--- src/rtl/writeback_stage_if.sv ---
// MEM->WB stage bundle: M-side pipeline fields, hazard controls and W-side register-file results.
// master drives the M fields and controls; slave is the writeback stage itself.
interface writeback_stage_if #(parameter int XLEN = 32);
   logic            RegWriteM;
   logic [1:0]      ResultSrcM;
   logic [XLEN-1:0] ALUResultM;
   logic [XLEN-1:0] ReadDataM;
   logic [XLEN-1:0] PCPlus4M;
   logic [4:0]      RdM;
   logic [2:0]      Funct3M;
   logic            EXMEM_valid;
   logic            StallW;
   logic            FlushW;
   logic            RegWriteW;
   logic [4:0]      RdW;
   logic [XLEN-1:0] ResultW;
   logic            MEMWB_valid;
   logic            LoadMisalignW;
   logic [63:0]     CycleW;
   logic [63:0]     InstretW;

   modport master (
      output RegWriteM, ResultSrcM, ALUResultM, ReadDataM, PCPlus4M, RdM, Funct3M,
             EXMEM_valid, StallW, FlushW,
      input  RegWriteW, RdW, ResultW, MEMWB_valid, LoadMisalignW, CycleW, InstretW
   );

   modport slave (
      input  RegWriteM, ResultSrcM, ALUResultM, ReadDataM, PCPlus4M, RdM, Funct3M,
             EXMEM_valid, StallW, FlushW,
      output RegWriteW, RdW, ResultW, MEMWB_valid, LoadMisalignW, CycleW, InstretW
   );
endinterface

--- src/rtl/writeback_stage.sv ---
// RV32I writeback: MEM/WB register, load extraction/extension, result mux, misalign detect; WB_PERF_CNT_EN adds cycle/instret counters.
// Latency: 1 cycle from M fields to W outputs, W outputs combinational from the MEM/WB register.
// Backpressure: StallW holds the register, FlushW (higher priority) inserts a bubble.
module writeback_stage #(
   parameter int XLEN = 32
) (
   input  logic           clk,
   input  logic           rst,
   writeback_stage_if.slave wb
);

   logic            valid_q;
   logic            regwrite_q;
   logic [1:0]      resultsrc_q;
   logic [XLEN-1:0] alu_q;
   logic [XLEN-1:0] rdata_q;
   logic [XLEN-1:0] pc4_q;
   logic [4:0]      rd_q;
   logic [2:0]      funct3_q;

   logic            capture;
   logic [XLEN-1:0] byte_shift;
   logic [XLEN-1:0] half_shift;
   logic [XLEN-1:0] load_data;
   logic [XLEN-1:0] result;
   logic            misalign;

   // Funct3 encodings other than byte/half loads are formatted and checked as word loads.
   function automatic logic is_misaligned(input logic [2:0] f3, input logic [1:0] off);
      logic mis;
      case (f3)
         3'b000, 3'b100: mis = 1'b0;
         3'b001, 3'b101: mis = off[0];
         default:        mis = (off != 2'b00);
      endcase
      return mis;
   endfunction

   assign capture = !wb.FlushW && !wb.StallW;

   always_ff @(posedge clk) begin
      if (rst) begin
         valid_q     <= 1'b0;
         regwrite_q  <= 1'b0;
         resultsrc_q <= 2'b00;
         alu_q       <= '0;
         rdata_q     <= '0;
         pc4_q       <= '0;
         rd_q        <= 5'd0;
         funct3_q    <= 3'b000;
      end else if (wb.FlushW) begin
         valid_q    <= 1'b0;
         regwrite_q <= 1'b0;
      end else if (!wb.StallW) begin
         valid_q     <= wb.EXMEM_valid;
         regwrite_q  <= wb.RegWriteM;
         resultsrc_q <= wb.ResultSrcM;
         alu_q       <= wb.ALUResultM;
         rdata_q     <= wb.ReadDataM;
         pc4_q       <= wb.PCPlus4M;
         rd_q        <= wb.RdM;
         funct3_q    <= wb.Funct3M;
      end
   end

   assign byte_shift = rdata_q >> {alu_q[1:0], 3'b000};
   assign half_shift = rdata_q >> {alu_q[1], 4'b0000};

   always_comb begin
      load_data = rdata_q;
      case (funct3_q)
         3'b000:  load_data = {{(XLEN-8){byte_shift[7]}}, byte_shift[7:0]};
         3'b100:  load_data = {{(XLEN-8){1'b0}}, byte_shift[7:0]};
         3'b001:  load_data = {{(XLEN-16){half_shift[15]}}, half_shift[15:0]};
         3'b101:  load_data = {{(XLEN-16){1'b0}}, half_shift[15:0]};
         default: load_data = rdata_q;
      endcase
   end

   always_comb begin
      result = alu_q;
      case (resultsrc_q)
         2'b01:   result = load_data;
         2'b10:   result = pc4_q;
         default: result = alu_q;
      endcase
   end

   assign misalign = valid_q && (resultsrc_q == 2'b01) && is_misaligned(funct3_q, alu_q[1:0]);

   assign wb.MEMWB_valid   = valid_q;
   assign wb.LoadMisalignW = misalign;
   assign wb.RdW           = rd_q;
   assign wb.ResultW       = result;
   assign wb.RegWriteW     = valid_q && regwrite_q && (rd_q != 5'd0) && !misalign;

`ifdef WB_PERF_CNT_EN
   logic [63:0] cycle_q;
   logic [63:0] instret_q;
   logic        retire;

   // Retirement is counted when the instruction enters WB, so a stalled one counts once.
   assign retire = capture && wb.EXMEM_valid &&
                   !((wb.ResultSrcM == 2'b01) && is_misaligned(wb.Funct3M, wb.ALUResultM[1:0]));

   always_ff @(posedge clk) begin
      if (rst) begin
         cycle_q   <= 64'd0;
         instret_q <= 64'd0;
      end else begin
         cycle_q <= cycle_q + 64'd1;
         if (retire) begin
            instret_q <= instret_q + 64'd1;
         end
      end
   end

   assign wb.CycleW   = cycle_q;
   assign wb.InstretW = instret_q;
`else
   assign wb.CycleW   = 64'd0;
   assign wb.InstretW = 64'd0;
`endif

endmodule

--- src/flat_wrapper.sv ---
// flat-port wrapper written by rule: the top's interface ports become plain ports
module writeback_stage_flat 
#(
   parameter int XLEN = 32
)
  (clk, rst, wb_RegWriteM, wb_ResultSrcM, wb_ALUResultM, wb_ReadDataM, wb_PCPlus4M, wb_RdM, wb_Funct3M, wb_EXMEM_valid, wb_StallW, wb_FlushW, wb_RegWriteW, wb_RdW, wb_ResultW, wb_MEMWB_valid, wb_LoadMisalignW, wb_CycleW, wb_InstretW);
  writeback_stage_if #(.XLEN(XLEN)) wb_i ();
  input  logic clk;
  input  logic rst;
  input wire logic [$bits(wb_i.RegWriteM)-1:0] wb_RegWriteM;
  input wire logic [$bits(wb_i.ResultSrcM)-1:0] wb_ResultSrcM;
  input wire logic [$bits(wb_i.ALUResultM)-1:0] wb_ALUResultM;
  input wire logic [$bits(wb_i.ReadDataM)-1:0] wb_ReadDataM;
  input wire logic [$bits(wb_i.PCPlus4M)-1:0] wb_PCPlus4M;
  input wire logic [$bits(wb_i.RdM)-1:0] wb_RdM;
  input wire logic [$bits(wb_i.Funct3M)-1:0] wb_Funct3M;
  input wire logic [$bits(wb_i.EXMEM_valid)-1:0] wb_EXMEM_valid;
  input wire logic [$bits(wb_i.StallW)-1:0] wb_StallW;
  input wire logic [$bits(wb_i.FlushW)-1:0] wb_FlushW;
  output wire logic [$bits(wb_i.RegWriteW)-1:0] wb_RegWriteW;
  output wire logic [$bits(wb_i.RdW)-1:0] wb_RdW;
  output wire logic [$bits(wb_i.ResultW)-1:0] wb_ResultW;
  output wire logic [$bits(wb_i.MEMWB_valid)-1:0] wb_MEMWB_valid;
  output wire logic [$bits(wb_i.LoadMisalignW)-1:0] wb_LoadMisalignW;
  output wire logic [$bits(wb_i.CycleW)-1:0] wb_CycleW;
  output wire logic [$bits(wb_i.InstretW)-1:0] wb_InstretW;
  assign wb_i.RegWriteM = wb_RegWriteM;
  assign wb_i.ResultSrcM = wb_ResultSrcM;
  assign wb_i.ALUResultM = wb_ALUResultM;
  assign wb_i.ReadDataM = wb_ReadDataM;
  assign wb_i.PCPlus4M = wb_PCPlus4M;
  assign wb_i.RdM = wb_RdM;
  assign wb_i.Funct3M = wb_Funct3M;
  assign wb_i.EXMEM_valid = wb_EXMEM_valid;
  assign wb_i.StallW = wb_StallW;
  assign wb_i.FlushW = wb_FlushW;
  assign wb_RegWriteW = wb_i.RegWriteW;
  assign wb_RdW = wb_i.RdW;
  assign wb_ResultW = wb_i.ResultW;
  assign wb_MEMWB_valid = wb_i.MEMWB_valid;
  assign wb_LoadMisalignW = wb_i.LoadMisalignW;
  assign wb_CycleW = wb_i.CycleW;
  assign wb_InstretW = wb_i.InstretW;
  writeback_stage #(.XLEN(XLEN)) u_core (.clk(clk), .rst(rst), .wb(wb_i));
endmodule
--- config.mk ---
export PLATFORM = ihp-sg13g2
export DESIGN_NAME = writeback_stage_flat
export DESIGN_NICKNAME = d
export VERILOG_FILES = /design/src/rtl/writeback_stage_if.sv /design/src/rtl/writeback_stage.sv /design/src/flat_wrapper.sv
export SDC_FILE = /design/constraint.sdc
export NUM_CORES = 1
export LEC_CHECK = 0
export ABC_AREA = 1
export ABC_CLOCK_PERIOD_IN_PS = 1100
export BUFFER_PORTS_ARGS = -buffer_cell sg13g2_buf_4
export CAP_MARGIN = 20
export CORE_MARGIN = 20
export CORE_UTILIZATION = 46
export CTS_BUF_LIST = sg13g2_buf_8 sg13g2_buf_16
export CTS_CLUSTER_DIAMETER = 150
export DETAILED_ROUTE_END_ITERATION = 10
export GPL_ROUTABILITY_DRIVEN = 0
export PLACE_DENSITY = 0.79
export SKIP_LAST_GASP = 1
export SLEW_MARGIN = 20
export SYNTH_ARGS = -nofsm -noshare
export SYNTH_HDL_FRONTEND = slang
export SYNTH_SLANG_ARGS = --single-unit
--- constraint.sdc ---
create_clock -name clk -period 1.1 [get_ports clk]
set_clock_uncertainty 0.1 [all_clocks]
set_input_delay 0.165 -clock clk [delete_from_list [all_inputs] [get_ports clk]]
set_output_delay 0.165 -clock clk [all_outputs]
set_load 0.01 [all_outputs]
# [Yosys cells after proc, flatten, opt, wreduce, memory -nomap -nowiden]
# Index checks and enable logic that the tools add are counted.
[word_totals] reg_bits=108 out_inout_bits=168 wordCells=33
[op_classes] n_eq_ne=5 bitwise=2 n_shift=2 reduce_logical=13 mux=3
[op_table] operator="case mux 32 bit (4 select lines)" n=1
[op_table] operator="case mux 32 bit (2 select lines)" n=1
[op_table] operator=">> shifter 32 x 5 -> 16 bit" n=1
[op_table] operator=">> shifter 32 x 5 -> 8 bit" n=1
[op_table] operator="equality test 3 bit (second input constant)" n=2
[op_table] operator="OR reduction 2 bit" n=3
[op_table] operator="logical AND 1 bit" n=5
[op_table] operator="nonzero test 5 bit" n=1
[op_table] operator="equality test 3 x 1 -> 1 bit (second input constant)" n=1
[op_table] operator="zero test 3 bit" n=1
[op_table] operator="equality test 2 x 1 -> 1 bit (second input constant)" n=1
[op_table] operator="equality test 2 bit (second input constant)" n=1
[op_table] operator="inverter 1 bit" n=2
[op_table] operator="case mux 1 bit (2 select lines)" n=1
[op_table] operator="AND reduction 2 bit" n=1
[op_table] operator="nonzero test 2 bit" n=1
[op_table] operator="zero test 1 bit" n=1

# [Longest topological paths before layout]
# Gate-level depths: netlist (run 1).
[depth] depth_word=6 depth_mapped=10 depth_no_buf=9

# [Worst setup path before layout (run 1)]
# OpenSTA, ideal clock, no wires.
[synth_path] path_type="flip-flop to output port" startpoint="register u_core.funct3_q[1]" endpoint="output port wb_ResultW[16]" path_buffers=4 path_stages_with_launch=10 t_required_ns=0.835 slack_ns=0.007 t_arrival_ns=0.828 cell_sequence="dfrbpq_1 > buf_8 > nor3_2 > buf_8 > nand2_2 > nand2_2 > o21ai_1 > buf_4 > buf_16 > nand2_2"
[synth_between] elab_chain_len=3 elab_cells_between_ends=6 classes_between="eq/ne (3); mux (2); reduce/logical (1)"
[synth_rtl] item="from (decl)" line="writeback_stage.sv:19" text="logic [2:0] funct3_q;"
[synth_rtl] item="from (signal assigned)" line="writeback_stage.sv:62" text="funct3_q <= wb.Funct3M;"
[synth_rtl] item="equality test 3 bit, or another cell as far along" line="writeback_stage.sv:71" text="case (funct3_q)"
[synth_rtl] item="case mux 32 bit (4 select lines) *" line="writeback_stage.sv:71"
[synth_rtl] item="case mux 32 bit (2 select lines) *" line="writeback_stage.sv:82" text="case (resultsrc_q)"
[synth_rtl] item="to (decl)" line="flat_wrapper.sv:22" text="output wire logic [$bits(wb_i.ResultW)-1:0] wb_ResultW;"
# Every way passes the cells marked *; elsewhere a longest branch is shown, timed or not.

# [Worst setup path in the final report (run 1)]
[layout_path] startpoint="register u_core.alu_q[1]" endpoint="output port wb_ResultW[22]"
[layout_between] elab_chain_len=3 elab_cells_between_ends=4 classes_between="shift (2); mux (2)"
[layout_rtl] item="from (decl)" line="writeback_stage.sv:15" text="logic [XLEN-1:0] alu_q;"
[layout_rtl] item="from (signal assigned)" line="writeback_stage.sv:58" text="alu_q <= wb.ALUResultM;"
[layout_rtl] item=">> shifter 32 x 5 -> 16 bit / >> shifter 32 x 5 -> 8 bit (equally long branches)" line="writeback_stage.sv:67, writeback_stage.sv:66"
[layout_rtl] item="case mux 32 bit (4 select lines) *" line="writeback_stage.sv:71"
[layout_rtl] item="case mux 32 bit (2 select lines) *" line="writeback_stage.sv:82"
# Marked as above.

==> results of run 1 <==
[flip-flops by register name (all words and copies together) (netlist names)]
name and count:
u_core.rdata_q 32, u_core.resultsrc_q 2, u_core.pc4_q 32, u_core.funct3_q 3, u_core.wb.MEMWB_valid 1, u_core.alu_q 32
u_core.wb.RdW 5, u_core.regwrite_q 1
[synthesized netlist by cell type]
cell type and count:
sg13g2_nor2_1 24, sg13g2_buf_16 1, sg13g2_a22oi_1 16, sg13g2_tiehi 1, sg13g2_nand3_1 10, sg13g2_inv_8 1
sg13g2_nand2_2 18, sg13g2_nor3_1 2, sg13g2_o21ai_1 118, sg13g2_inv_2 5, sg13g2_buf_8 5, sg13g2_inv_1 111
sg13g2_tielo 1, sg13g2_a21oi_1 121, sg13g2_nor3_2 1, sg13g2_nor2b_1 9, sg13g2_inv_4 1, sg13g2_a221oi_1 16
sg13g2_and2_1 1, sg13g2_buf_4 3, sg13g2_nand2_1 79, sg13g2_dfrbpq_1 108, sg13g2_buf_1 142, sg13g2_buf_2 30
sg13g2_nor2_2 2, sg13g2_nand2b_1 4, sg13g2_a21oi_2 1, sg13g2_nor4_1 2
[power by group]
group          internal (mW)  switching (mW)
logic                  0.966           0.893
registers               5.61           0.102
clock network           2.19            1.14
total                   8.76            2.13
[area by class of cell]
cell class,instances,area (um2)
Clock buffer,17,749.3
Multi-Input combinational cell,424,4064
Inverter,118,673.1
Tie cell,236,1713
Sequential cell,108,5300
Fill cell,912,5244
Clock inverter,4,21.77
Timing Repair Buffer,408,5895
[cells by family (layout without fill, tap and decap cells)]
| family | after synthesis | in the layout |
|---|---|---|
| AO/OA/AOI/OAI | 272 | 272 |
| buffers and inverters | 299 | 547 |
| flip-flops | 108 | 108 |
| other | 2 | 236 |
| AND/OR/NAND/NOR | 152 | 152 |
[what timing repair did]
| action | CTS | global route |
|---|---|---|
| hold buffers | 108 | 2 |
| pin swaps | 13 | 14 |
| setup endpoints to repair | 34 | 35 |
| hold endpoints to repair | 106 | 2 |
| gates cloned | 0 | 0 |
| setup buffers | 9 | 5 |
| gates resized for setup | 66 | 41 |
[per-stage QoR]
step | hold WS (ps) | utilization [%] | instances | worst slack (ps)
floorplan | 136.1 | - | 1067 | 7.464
global placement | 183.3 | 64.23 | 1173 | -149.0
detailed placement | 189.2 | 64.23 | 1173 | -161.4
CTS | 0.9045 | 76.61 | 1310 | -467.2
global route | 38.73 | 77.84 | 1315 | -555.3
finish | 39.45 | 77.84 | 1315 | -492.6
[critical path, cell delays in order (launching register included)]
cell and delay, ps:
sg13g2_dfrbpq_2 200, sg13g2_buf_8 90, sg13g2_inv_8 30, sg13g2_nand2_2 40, sg13g2_nand2_2 80, sg13g2_nand2_2 50
sg13g2_nand2_2 70, sg13g2_o21ai_1 90, sg13g2_buf_2 120, sg13g2_buf_8 100, sg13g2_nand2_2 70, sg13g2_buf_4 100
[final timing paths]
path / startpoint / end / slack [ps] / cells after the start
worst max-delay path: u_core.alu_q[1] / wb_ResultW[22] / -490 / 11
worst max register to register: u_core.wb.MEMWB_valid / u_core.wb.MEMWB_valid / 160 / 3
worst min-delay path: wb_ReadDataM[25] / u_core.rdata_q[25] / 40 / 3
worst min register to register: u_core.regwrite_q / u_core.regwrite_q / 200 / 2
[per-layer routing]
layer	up-vias	track usage (%)
Metal3	294	16.34
Metal5	-	0
Metal4	7	0.5033
Metal1	3394	-
Metal2	3053	30.52
==> reports/results.ini, run 1 <==
[outcome]
outcome = finished with violations
violated_checks = max-fanout violations, negative setup slack

[drt]
postRouteWirelength_mm = 34.78
detail_route.vias_per_cell = 5.132
routed-wl-metal3_mm = 13.57
dr_wl_metal4_mm = 2.068
residual_drc = 0
drt_first_iter_violations = 585
vias = 6748
drt-pass1-iter-count = 6
drt.antenna.violating_nets = 0
detail_route.wl_per_cell_um = 26.45
routed.top_layer = Metal5
metal2Wirelength_mm = 19.08

[timing]
max_slew_vio_count = 0
setup_violations = 34
setup_repair_after_global_routing_missed_its_margin = true
timing.setup.tns_ps = -15120
worst_pin_slew_ps = 227.2
post-route-worst-setup-slack_ps = -492.6
final_hold_viol_count = 0
max_freq_ghz = 0.6279
finalCritPeriodShare_pct = 144.8
fanout_violations = 1
worst_slew_margin_rel_pct = 90.94
final.min_clock_period_ps = 1593

[synthesis]
share_of_the_synthesized_area_in_compound_gates_ao_oa_aoi_oai_pct = 22.88
synthesis.instances = 833
synthTopCellsByArea = sg13g2_dfrbpq_1 47%, sg13g2_a21oi_1 9.7%, sg13g2_o21ai_1 9.5%
yosys.area.top_type_share_pct = 46.77
synth_xor_area_share_pct = 0
post_synth_and_or_nand_nor_area_fraction_pct = 10.95
ff_latch_count_synth = 108
synth_area_per_cell_um2 = 13.58
synth_sequential_area_ratio_pct = 46.77
synthesis.yosys.warnings = 1
synth_comb_area_leader = compound AO/OA/AOI/OAI gates
synth.lib_cells_used.distinct = 28
synth_top_cell_by_area = sg13g2_dfrbpq_1
synthMuxAreaShare_pct = 0
syn_area_um2 = 11310

[pwr]
power.density_nw_per_um2 = 591.6
power.leakage_nw = 525.3
total_power_mw = 10.89
ir_worst_vdd_mv = 18.22

[cells_and_area]
layout_common_cells = 153 x sg13g2_buf_4, 128 x sg13g2_tielo, 118 x sg13g2_o21ai_1
final_cell_area_um2 = 18420
area_growth_pct = 62.79
diodes = 0
num-nets-final = 1425
drive_gt1_share_pct = 25.63
final_common_cell = sg13g2_buf_4

[die]
start_util_pct = 47.81
rows = 40
num_io_pins = 280
core_area_um2 = 23660
floorplan.tapcells = 0
chipHeight_um = 196.8
die_width_um = 196.8
floorplan.die_area_um2 = 38740

[placement]
io_buffer_count = 151
postPlaceCellArea_um2 = 15200
dp_hpwl_mm = 25.06

[clock_network]
worst_setup_hold_path_clk_slew_ps = 30
clockBufferDepth = 2
cts_made_buffers = 17
cts_root_buffer = sg13g2_buf_8
clk-insertion-delay-late_ps = 300
tritoncts = built
clock_sinks = 108
h-tree-depth = 4

[global_routing]
globalRouteTotalUtil_pct = 11.41
grt_remaining_overflow = 0
number_of_global_route_vias_before_repair = 6729
grt_pass1_wl_mm = 49.79
grt_start_max_net_pins = 17
grt_antenna_before_repair = 0

[flow_run]
drv_cap = 0

[worst_setup_path]
critical_path_required_ps = 830
worstSetupEndpointType = primary output
startpoint_type = flip-flop
crit_fanout = 8
arrival_ps = 1330
start_to_end_type_of_the_worst_setup_path = flip-flop to primary output

[worst_hold_path]
holdCritPathClass = input port to flip-flop

Power figures use the tool's default switching activity.
==> run 2: changes to the inputs <==
--- a/config.mk
+++ b/config.mk
@@ -10,12 +10,12 @@
 export BUFFER_PORTS_ARGS = -buffer_cell sg13g2_buf_4
 export CAP_MARGIN = 20
 export CORE_MARGIN = 20
-export CORE_UTILIZATION = 46
+export CORE_UTILIZATION = 45
 export CTS_BUF_LIST = sg13g2_buf_8 sg13g2_buf_16
 export CTS_CLUSTER_DIAMETER = 150
 export DETAILED_ROUTE_END_ITERATION = 10
 export GPL_ROUTABILITY_DRIVEN = 0
-export PLACE_DENSITY = 0.79
+export PLACE_DENSITY = 0.78
 export SKIP_LAST_GASP = 1
 export SLEW_MARGIN = 20
 export SYNTH_ARGS = -nofsm -noshare
==> run 2 against run 1 <==
The flow still finishes with violations (max-fanout violations, negative setup slack). Clock-buffer cell count is the same. Utilization shrank 2.9 points. Hold slack gained 50 ps. Fmax shrank 3.0%. Clock power is essentially flat. Critical path depth grew 1. Register-to-register slack gained 40 ps. Die area grew 1.8%. Combinational power is essentially flat. Wire length grew 0.44%. Via count grew 0.50%. Sequential share of layout area grew 0.096 points.
==> reports/results.ini, run 2 (synthesized netlist as in run 1, its figures left out) <==
[outcome]
outcome = finished with violations  ; unchanged
violated_checks = max-fanout violations, negative setup slack  ; unchanged

[clock_network]
clk-insertion-delay-late_ps = 300  ; about the same
worst_setup_hold_path_clk_slew_ps = 30  ; about the same
clock_sinks = 108  ; unchanged
cts_made_buffers = 17  ; unchanged
cts_root_buffer = sg13g2_buf_8  ; unchanged
tritoncts = built  ; unchanged
clockBufferDepth = 2  ; unchanged
h-tree-depth = 4  ; unchanged

[pwr]
power.leakage_nw = 580.3  ; was 525.3 nW
power.density_nw_per_um2 = 592.4  ; was 591.6 nW/um2
ir_worst_vdd_mv = 30.02  ; was 18.22 mV
total_power_mw = 10.87  ; was 10.89 mW

[cells_and_area]
area_growth_pct = 62.20  ; was 62.79%
layoutNonFillerInstCount = 1326  ; was 1315
combined_area_of_the_multi_input_logic_cells_um2 = 4046  ; was 4064 um2
biggestRegsByFlops = u_core.alu_q (32), u_core.pc4_q (32), u_core.rdata_q (32)  ; unchanged
diodes = 0  ; unchanged
fill_cells = 961  ; was 912
layout_common_cells = 151 x sg13g2_buf_4, 128 x sg13g2_tielo, 118 x sg13g2_o21ai_1  ; was 153 x sg13g2_buf_4, 128 x sg13g2_tielo, 118 x sg13g2_o21ai_1
regArea_um2 = 5298  ; was 5300 um2
final_common_cell = sg13g2_buf_4  ; unchanged
drive_gt1_share_pct = 23.98  ; was 25.63%
num-nets-final = 1436  ; was 1425

[drt]
residual_drc = 0  ; unchanged
postRouteWirelength_mm = 34.94  ; was 34.78 mm
drt_first_iter_violations = 522  ; was 585
drt.antenna.violating_nets = 0  ; unchanged
detail_route.wl_per_cell_um = 26.35  ; was 26.45 um
detail_route.vias_per_cell = 5.115  ; was 5.132
drt-pass1-iter-count = 4  ; was 6
vias = 6782  ; was 6748

[die]
floorplan.die_area_um2 = 39420  ; was 38740 um2
die_width_um = 198.6  ; was 196.8 um
floorplan.tapcells = 0  ; unchanged
chipHeight_um = 198.6  ; was 196.8 um
num_io_pins = 280  ; unchanged
core_area_um2 = 24470  ; was 23660 um2
rows = 41  ; was 40
start_util_pct = 46.22  ; was 47.81%

[worst_hold_path]
hp-start = rst  ; was wb_ReadDataM[25]
holdCritPathClass = input port to flip-flop  ; unchanged

[global_routing]
grt_antenna_before_repair = 0  ; unchanged
number_of_global_route_vias_before_repair = 6678  ; was 6729
grt_remaining_overflow = 0  ; unchanged
globalRouteTotalUtil_pct = 11.28  ; was 11.41%
grt_pass1_wl_mm = 49.44  ; was 49.79 mm
grt_start_max_net_pins = 17  ; unchanged

[flow_run]
drv_cap = 0  ; unchanged

[timing]
setup_repair_after_global_routing_missed_its_margin = true  ; unchanged
worst_pin_slew_ps = 246.4  ; was 227.2 ps
final_hold_viol_count = 0  ; unchanged
finalCritPeriodShare_pct = 149.3  ; was 144.8%
timing.setup.tns_ps = -16820  ; was -15120 ps
worst_slew_margin_rel_pct = 90.17  ; was 90.94%
setup_violations = 34  ; unchanged
post-route-worst-setup-slack_ps = -542.6  ; was -492.6 ps
max_slew_vio_count = 0  ; unchanged
fanout_violations = 1  ; unchanged
max_freq_ghz = 0.6088  ; was 0.6279 GHz
final.min_clock_period_ps = 1643  ; was 1593 ps

[worst_setup_path]
slowest_stage = sg13g2_dfrbpq_1  ; was sg13g2_dfrbpq_2
arrival_ps = 1380  ; was 1330 ps
crit_buf_inv = 6  ; was 5
critical-path-top-delay-family = buffers and inverters  ; unchanged
worst_path_largest_cell_delay_ps = 190  ; was 200 ps
crit_fanout = 5  ; was 8
start_to_end_type_of_the_worst_setup_path = flip-flop to primary output  ; unchanged
path_cells = buf_8, buf_1, buf_8, buf_8, buf_8, nor2_2, a21oi_2, a21oi_1, nand2_2, nand2_2, nand2_2, buf_8  ; was buf_8, inv_8, nand2_2, nand2_2, nand2_2, nand2_2, o21ai_1, buf_2, buf_8, nand2_2, buf_4
critical_path_required_ps = 830  ; about the same
worstSetupEndpointType = primary output  ; unchanged
setup.worst_path.start = u_core.alu_q[1]  ; unchanged
regToRegStartpoint = u_core.regwrite_q  ; was u_core.wb.MEMWB_valid
startpoint_type = flip-flop  ; unchanged
critical_path.most_common_cell = sg13g2_buf_8  ; was sg13g2_nand2_2

[placement]
count_of_placed_standard_cells_including_taps = 1172  ; was 1173
dp_hpwl_mm = 25.38  ; was 25.06 mm
io_buffer_count = 151  ; unchanged

[run 2: cell types whose count changed in the layout (fill, tap and decap cells not counted), moves of 2 or more]
cell,before,now
sg13g2_buf_1,70,95
sg13g2_a21oi_2,9,5
sg13g2_buf_2,31,23
sg13g2_buf_4,153,151
sg13g2_buf_8,44,40
sg13g2_a21oi_1,113,117
[run 2: where the power goes]
part	internal (mW)	total (mW)	switching, mW
clock	2.19	3.32	1.13
combinational	0.952	1.83	0.883
sequential	5.61	5.72	0.108
total	8.75	10.9	2.12
[run 2: worst register-to-register path: stages, from the launching register on]
cell	delay, ps
sg13g2_dfrbpq_1	180
sg13g2_inv_1	30
sg13g2_a21oi_1	80
sg13g2_dlygate4sd3_1	390
[run 2: routing by layer]
metal   vias up  global-route usage [%]  routed length, um
Metal5        -                       0                 18
Metal4        2                   1.012               2355
Metal3      310                   15.52              13350
Metal2     3048                   30.49              19210
Metal1     3422                       -                  -
[run 2: metrics by stage]
step	hold WS, ps	worst slack, ps	utilization [%]	cell area, um2
2_1_floorplan	136.1	7.464	-	13010
3_3_place_gp	185.9	-144.9	61.58	15070
3_5_place_dp	194.3	-160.4	61.61	15080
4_1_cts	75.56	-491.3	74.36	18200
5_1_grt	88.14	-648.3	74.97	18350
6_report	89.08	-542.6	74.97	18350
[run 2: what timing repair did]
item | in CTS | in global routing
pin swaps | 15 | 12
gates resized for setup | 79 | 25
setup endpoints to repair | 34 | 36
endpoints found under the hold margin | 108 | 1
hold buffers | 110 | 1
setup buffers | 17 | 11
[run 2: layout make-up]
| class | instances | area share [%] |
|---|---|---|
| Inverter | 118 | 3.649 |
| Clock buffer | 17 | 4.084 |
| Tie cell | 236 | 9.335 |
| Sequential cell | 108 | 28.87 |
| Multi-Input combinational cell | 424 | 22.05 |
| Clock inverter | 4 | 0.1187 |
| Timing Repair Buffer | 419 | 31.89 |
[run 2: final timing paths]
| path | endpoint | slack (ps) | depth (start not counted) |
|---|---|---|---|
| setup / recovery | wb_ResultW[14] | -540 | 12 |
| hold / removal | u_core.pc4_q[31] | 90 | 5 |
| setup reg to reg | u_core.regwrite_q | 200 | 3 |
| hold reg to reg | u_core.rdata_q[10] | 210 | 2 |
==> run 3: changes to the inputs <==
--- a/config.mk
+++ b/config.mk
@@ -6,7 +6,7 @@
 export NUM_CORES = 1
 export LEC_CHECK = 0
 export ABC_AREA = 1
-export ABC_CLOCK_PERIOD_IN_PS = 1100
+export ABC_CLOCK_PERIOD_IN_PS = 2100
 export BUFFER_PORTS_ARGS = -buffer_cell sg13g2_buf_4
 export CAP_MARGIN = 20
 export CORE_MARGIN = 20
@@ -15,7 +15,7 @@
 export CTS_CLUSTER_DIAMETER = 150
 export DETAILED_ROUTE_END_ITERATION = 10
 export GPL_ROUTABILITY_DRIVEN = 0
-export PLACE_DENSITY = 0.78
+export PLACE_DENSITY = 0.75
 export SKIP_LAST_GASP = 1
 export SLEW_MARGIN = 20
 export SYNTH_ARGS = -nofsm -noshare
==> constraint.sdc (replaced) <==
create_clock -name clk -period 2.1 [get_ports clk]
set_clock_uncertainty 0.1 [all_clocks]
set_input_delay 0.315 -clock clk [delete_from_list [all_inputs] [get_ports clk]]
set_output_delay 0.315 -clock clk [all_outputs]
set_load 0.01 [all_outputs]
==> run 3 against run 2 <==
The run ends with max-fanout violations unresolved. Total power down 51%. Flip-flop and latch count unchanged. Wire length down 17%. Critical path depth down 2. Combinational power down 65%. Die area unchanged.
==> reports/results.ini, run 3 (synthesized netlist as in run 1, its figures left out) <==
[outcome]
outcome = finished with violations  ; unchanged
violated_checks = max-fanout violations  ; was max-fanout violations, negative setup slack

[timing]
final.min_clock_period_ps = 1976
post-route-worst-setup-slack_ps = 124.4  ; was -542.6 ps
setup_repair_after_global_routing_missed_its_margin = false  ; was true
worst_slew_margin_rel_pct = 86.98  ; was 90.17%
finalCritPeriodShare_pct = 94.07
timing.setup.tns_ps = 0  ; was -16820 ps
final_hold_viol_count = 0  ; unchanged
fanout_violations = 1  ; unchanged
max_freq_ghz = 0.5062
worst_pin_slew_ps = 326.5  ; was 246.4 ps
max_slew_vio_count = 0  ; unchanged
setup_violations = 0  ; was 34

[worst_setup_path]
critical_path.most_common_cell = sg13g2_nand2_2  ; was sg13g2_buf_8
slowest_stage = sg13g2_dfrbpq_1  ; unchanged
setup.reg_to_reg.worst_slack_ps = 1470  ; was 200 ps
start_to_end_type_of_the_worst_setup_path = flip-flop to primary output  ; unchanged
timing.rr.end = u_core.rdata_q[23]  ; was u_core.regwrite_q
critical_path_required_ps = 1680  ; was 830 ps
worst_path_largest_cell_delay_ps = 220  ; was 190 ps
crit_fanout = 8  ; was 5
arrival_ps = 1560  ; was 1380 ps
setup.worst_path.start = u_core.alu_q[1]  ; unchanged
regToRegStartpoint = u_core.rdata_q[23]  ; was u_core.regwrite_q
path_cells = buf_1, nand2_2, nand2_2, nand2_2, nand2_2, o21ai_1, buf_4, buf_4, nand2_2, buf_4  ; was buf_8, buf_1, buf_8, buf_8, buf_8, nor2_2, a21oi_2, a21oi_1, nand2_2, nand2_2, nand2_2, buf_8
worst-r2r-cell-count = 2  ; was 3
worstSetupEndpointType = primary output  ; unchanged
startpoint_type = flip-flop  ; unchanged

[die]
floorplan.die_area_um2 = 39420  ; unchanged
chipHeight_um = 198.6  ; unchanged
floorplan.tapcells = 0  ; unchanged
num_io_pins = 280  ; unchanged
rows = 41  ; unchanged
start_util_pct = 46.22  ; unchanged
core_area_um2 = 24470  ; unchanged
die_width_um = 198.6  ; unchanged

[global_routing]
grt_pass1_wl_mm = 42.06  ; was 49.44 mm
globalRouteTotalUtil_pct = 9.591  ; was 11.28%
grt_remaining_overflow = 0  ; unchanged
number_of_global_route_vias_before_repair = 5897  ; was 6678
grt_start_max_net_pins = 17  ; unchanged
grt_antenna_before_repair = 0  ; unchanged

[clock_network]
h-tree-depth = 4  ; unchanged
cts_hold_repair.buffers = 0  ; was 110
cts_root_buffer = sg13g2_buf_8  ; unchanged
clk-insertion-delay-late_ps = 290  ; was 300 ps
clock_sinks = 108  ; unchanged
post-cts-setup-buffer-count = 0  ; was 17
clockBufferDepth = 2  ; unchanged
cts_made_buffers = 17  ; unchanged
worst_setup_hold_path_clk_slew_ps = 30  ; about the same
tritoncts = built  ; unchanged
cts.repair.resized = 0  ; was 79

[pwr]
power.leakage_nw = 668.3  ; was 580.3 nW
power.density_nw_per_um2 = 354.7  ; was 592.4 nW/um2
ir_worst_vdd_mv = 10.74  ; was 30.02 mV

[placement]
io_buffer_count = 151  ; unchanged
dp_hpwl_mm = 24.59  ; was 25.38 mm
worst_setup_slack_post_dpl_ps = 390.2  ; was -160.4 ps

[worst_hold_path]
holdCritPathClass = input port to flip-flop  ; unchanged
holdPathStages = 3  ; was 5
hp-start = wb_PCPlus4M[6]  ; was rst
timing.hold.worst_endpoint = u_core.pc4_q[6]  ; was u_core.pc4_q[31]

[drt]
detail_route.vias_per_cell = 4.941  ; was 5.115
vias = 5652  ; was 6782
drt_first_iter_violations = 257  ; was 522
drt.antenna.violating_nets = 0  ; unchanged
drt-pass1-iter-count = 4  ; unchanged
detail_route.wl_per_cell_um = 25.26  ; was 26.35 um
residual_drc = 0  ; unchanged
postRouteWirelength_mm = 28.90  ; was 34.94 mm

[cells_and_area]
biggestRegsByFlops = u_core.alu_q (32), u_core.pc4_q (32), u_core.rdata_q (32)  ; unchanged
combined_area_of_the_multi_input_logic_cells_um2 = 3828  ; was 4046 um2
diodes = 0  ; unchanged
final_common_cell = sg13g2_buf_4  ; unchanged
layout_common_cells = 154 x sg13g2_buf_4, 128 x sg13g2_tielo, 121 x sg13g2_a21oi_1  ; was 151 x sg13g2_buf_4, 128 x sg13g2_tielo, 118 x sg13g2_o21ai_1
area_growth_pct = 33.94  ; was 62.20%
regArea_um2 = 5291  ; was 5298 um2
num-nets-final = 1254  ; was 1436
drive_gt1_share_pct = 18.09  ; was 23.98%
fill_cells = 1371  ; was 961

[flow_run]
drv_cap = 0  ; unchanged

==> run 3: changes by cell type in the layout (fill, tap and decap cells not counted), moves of 18 or more <==
cell / previous run / this run
sg13g2_nand2_1: 38 / 79
sg13g2_buf_1: 95 / 76
sg13g2_dlygate4sd3_1: 110 / 0
sg13g2_buf_2: 23 / 5
sg13g2_nand2_2: 59 / 18
sg13g2_buf_8: 40 / 3
==> run 3: critical path, delay by kind of cell (launching register included) <==
kind,cells,cell delay (ps)
DFF,1,220
AOI/OAI and AO/OA,1,140
and+or+nand+nor,5,320
buffers and inverters,4,570
==> run 3: report_power, final <==
part / total, mW / internal (mW) / switching [mW]
Sequential: 2.99 / 2.94 / 0.0545
Combinational: 0.646 / 0.277 / 0.369
Clock: 1.74 / 1.15 / 0.591
Total: 5.37 / 4.36 / 1.01
==> run 3: area by class of cell <==
| type | count | share of cell area, % |
|---|---|---|
| clock inverter | 4 | 0.1437 |
| multi-input combinational | 424 | 25.27 |
| sequential | 108 | 34.92 |
| tie | 236 | 11.30 |
| clock buffer | 17 | 4.945 |
| inverter | 118 | 4.419 |
| timing repair buffer | 237 | 19.00 |
==> run 3: per-layer routing <==
metal   up-vias  GRT usage [%]  share of wire [%]  wire (um)
Metal3      131          15.76                 44      12790
Metal5        -              0               0.17         49
Metal1     3042              -                  -          -
Metal2     2475          23.43                 52      15160
Metal4        4        0.03412                3.1        901
==> run 3: worst max-delay path by stage <==
stage | slack, ps | cells past startpoint | end
finish | 120 | 10 | wb_ResultW[22]
global route | 3 | 10 | wb_ResultW[23]
CTS | 50 | 10 | wb_ResultW[22]
detailed placement | 390 | 10 | wb_ResultW[22]
global placement | 430 | 10 | wb_ResultW[22]
floorplan | 860 | 9 | wb_ResultW[16]
==> run 3: metrics by stage <==
stage	cell area (um2)	util (%)	instances	hold WS [ps]	power, mW
2_1_floorplan	13010	-	1067	169.8	3.385
3_3_place_gp	14370	58.71	1123	189.4	3.629
3_5_place_dp	14370	58.71	1123	190.4	3.636
4_1_cts	15140	61.87	1144	57.02	5.386
5_1_grt	15150	61.91	1144	29.02	5.549
6_report	15150	61.91	1144	71.62	5.374
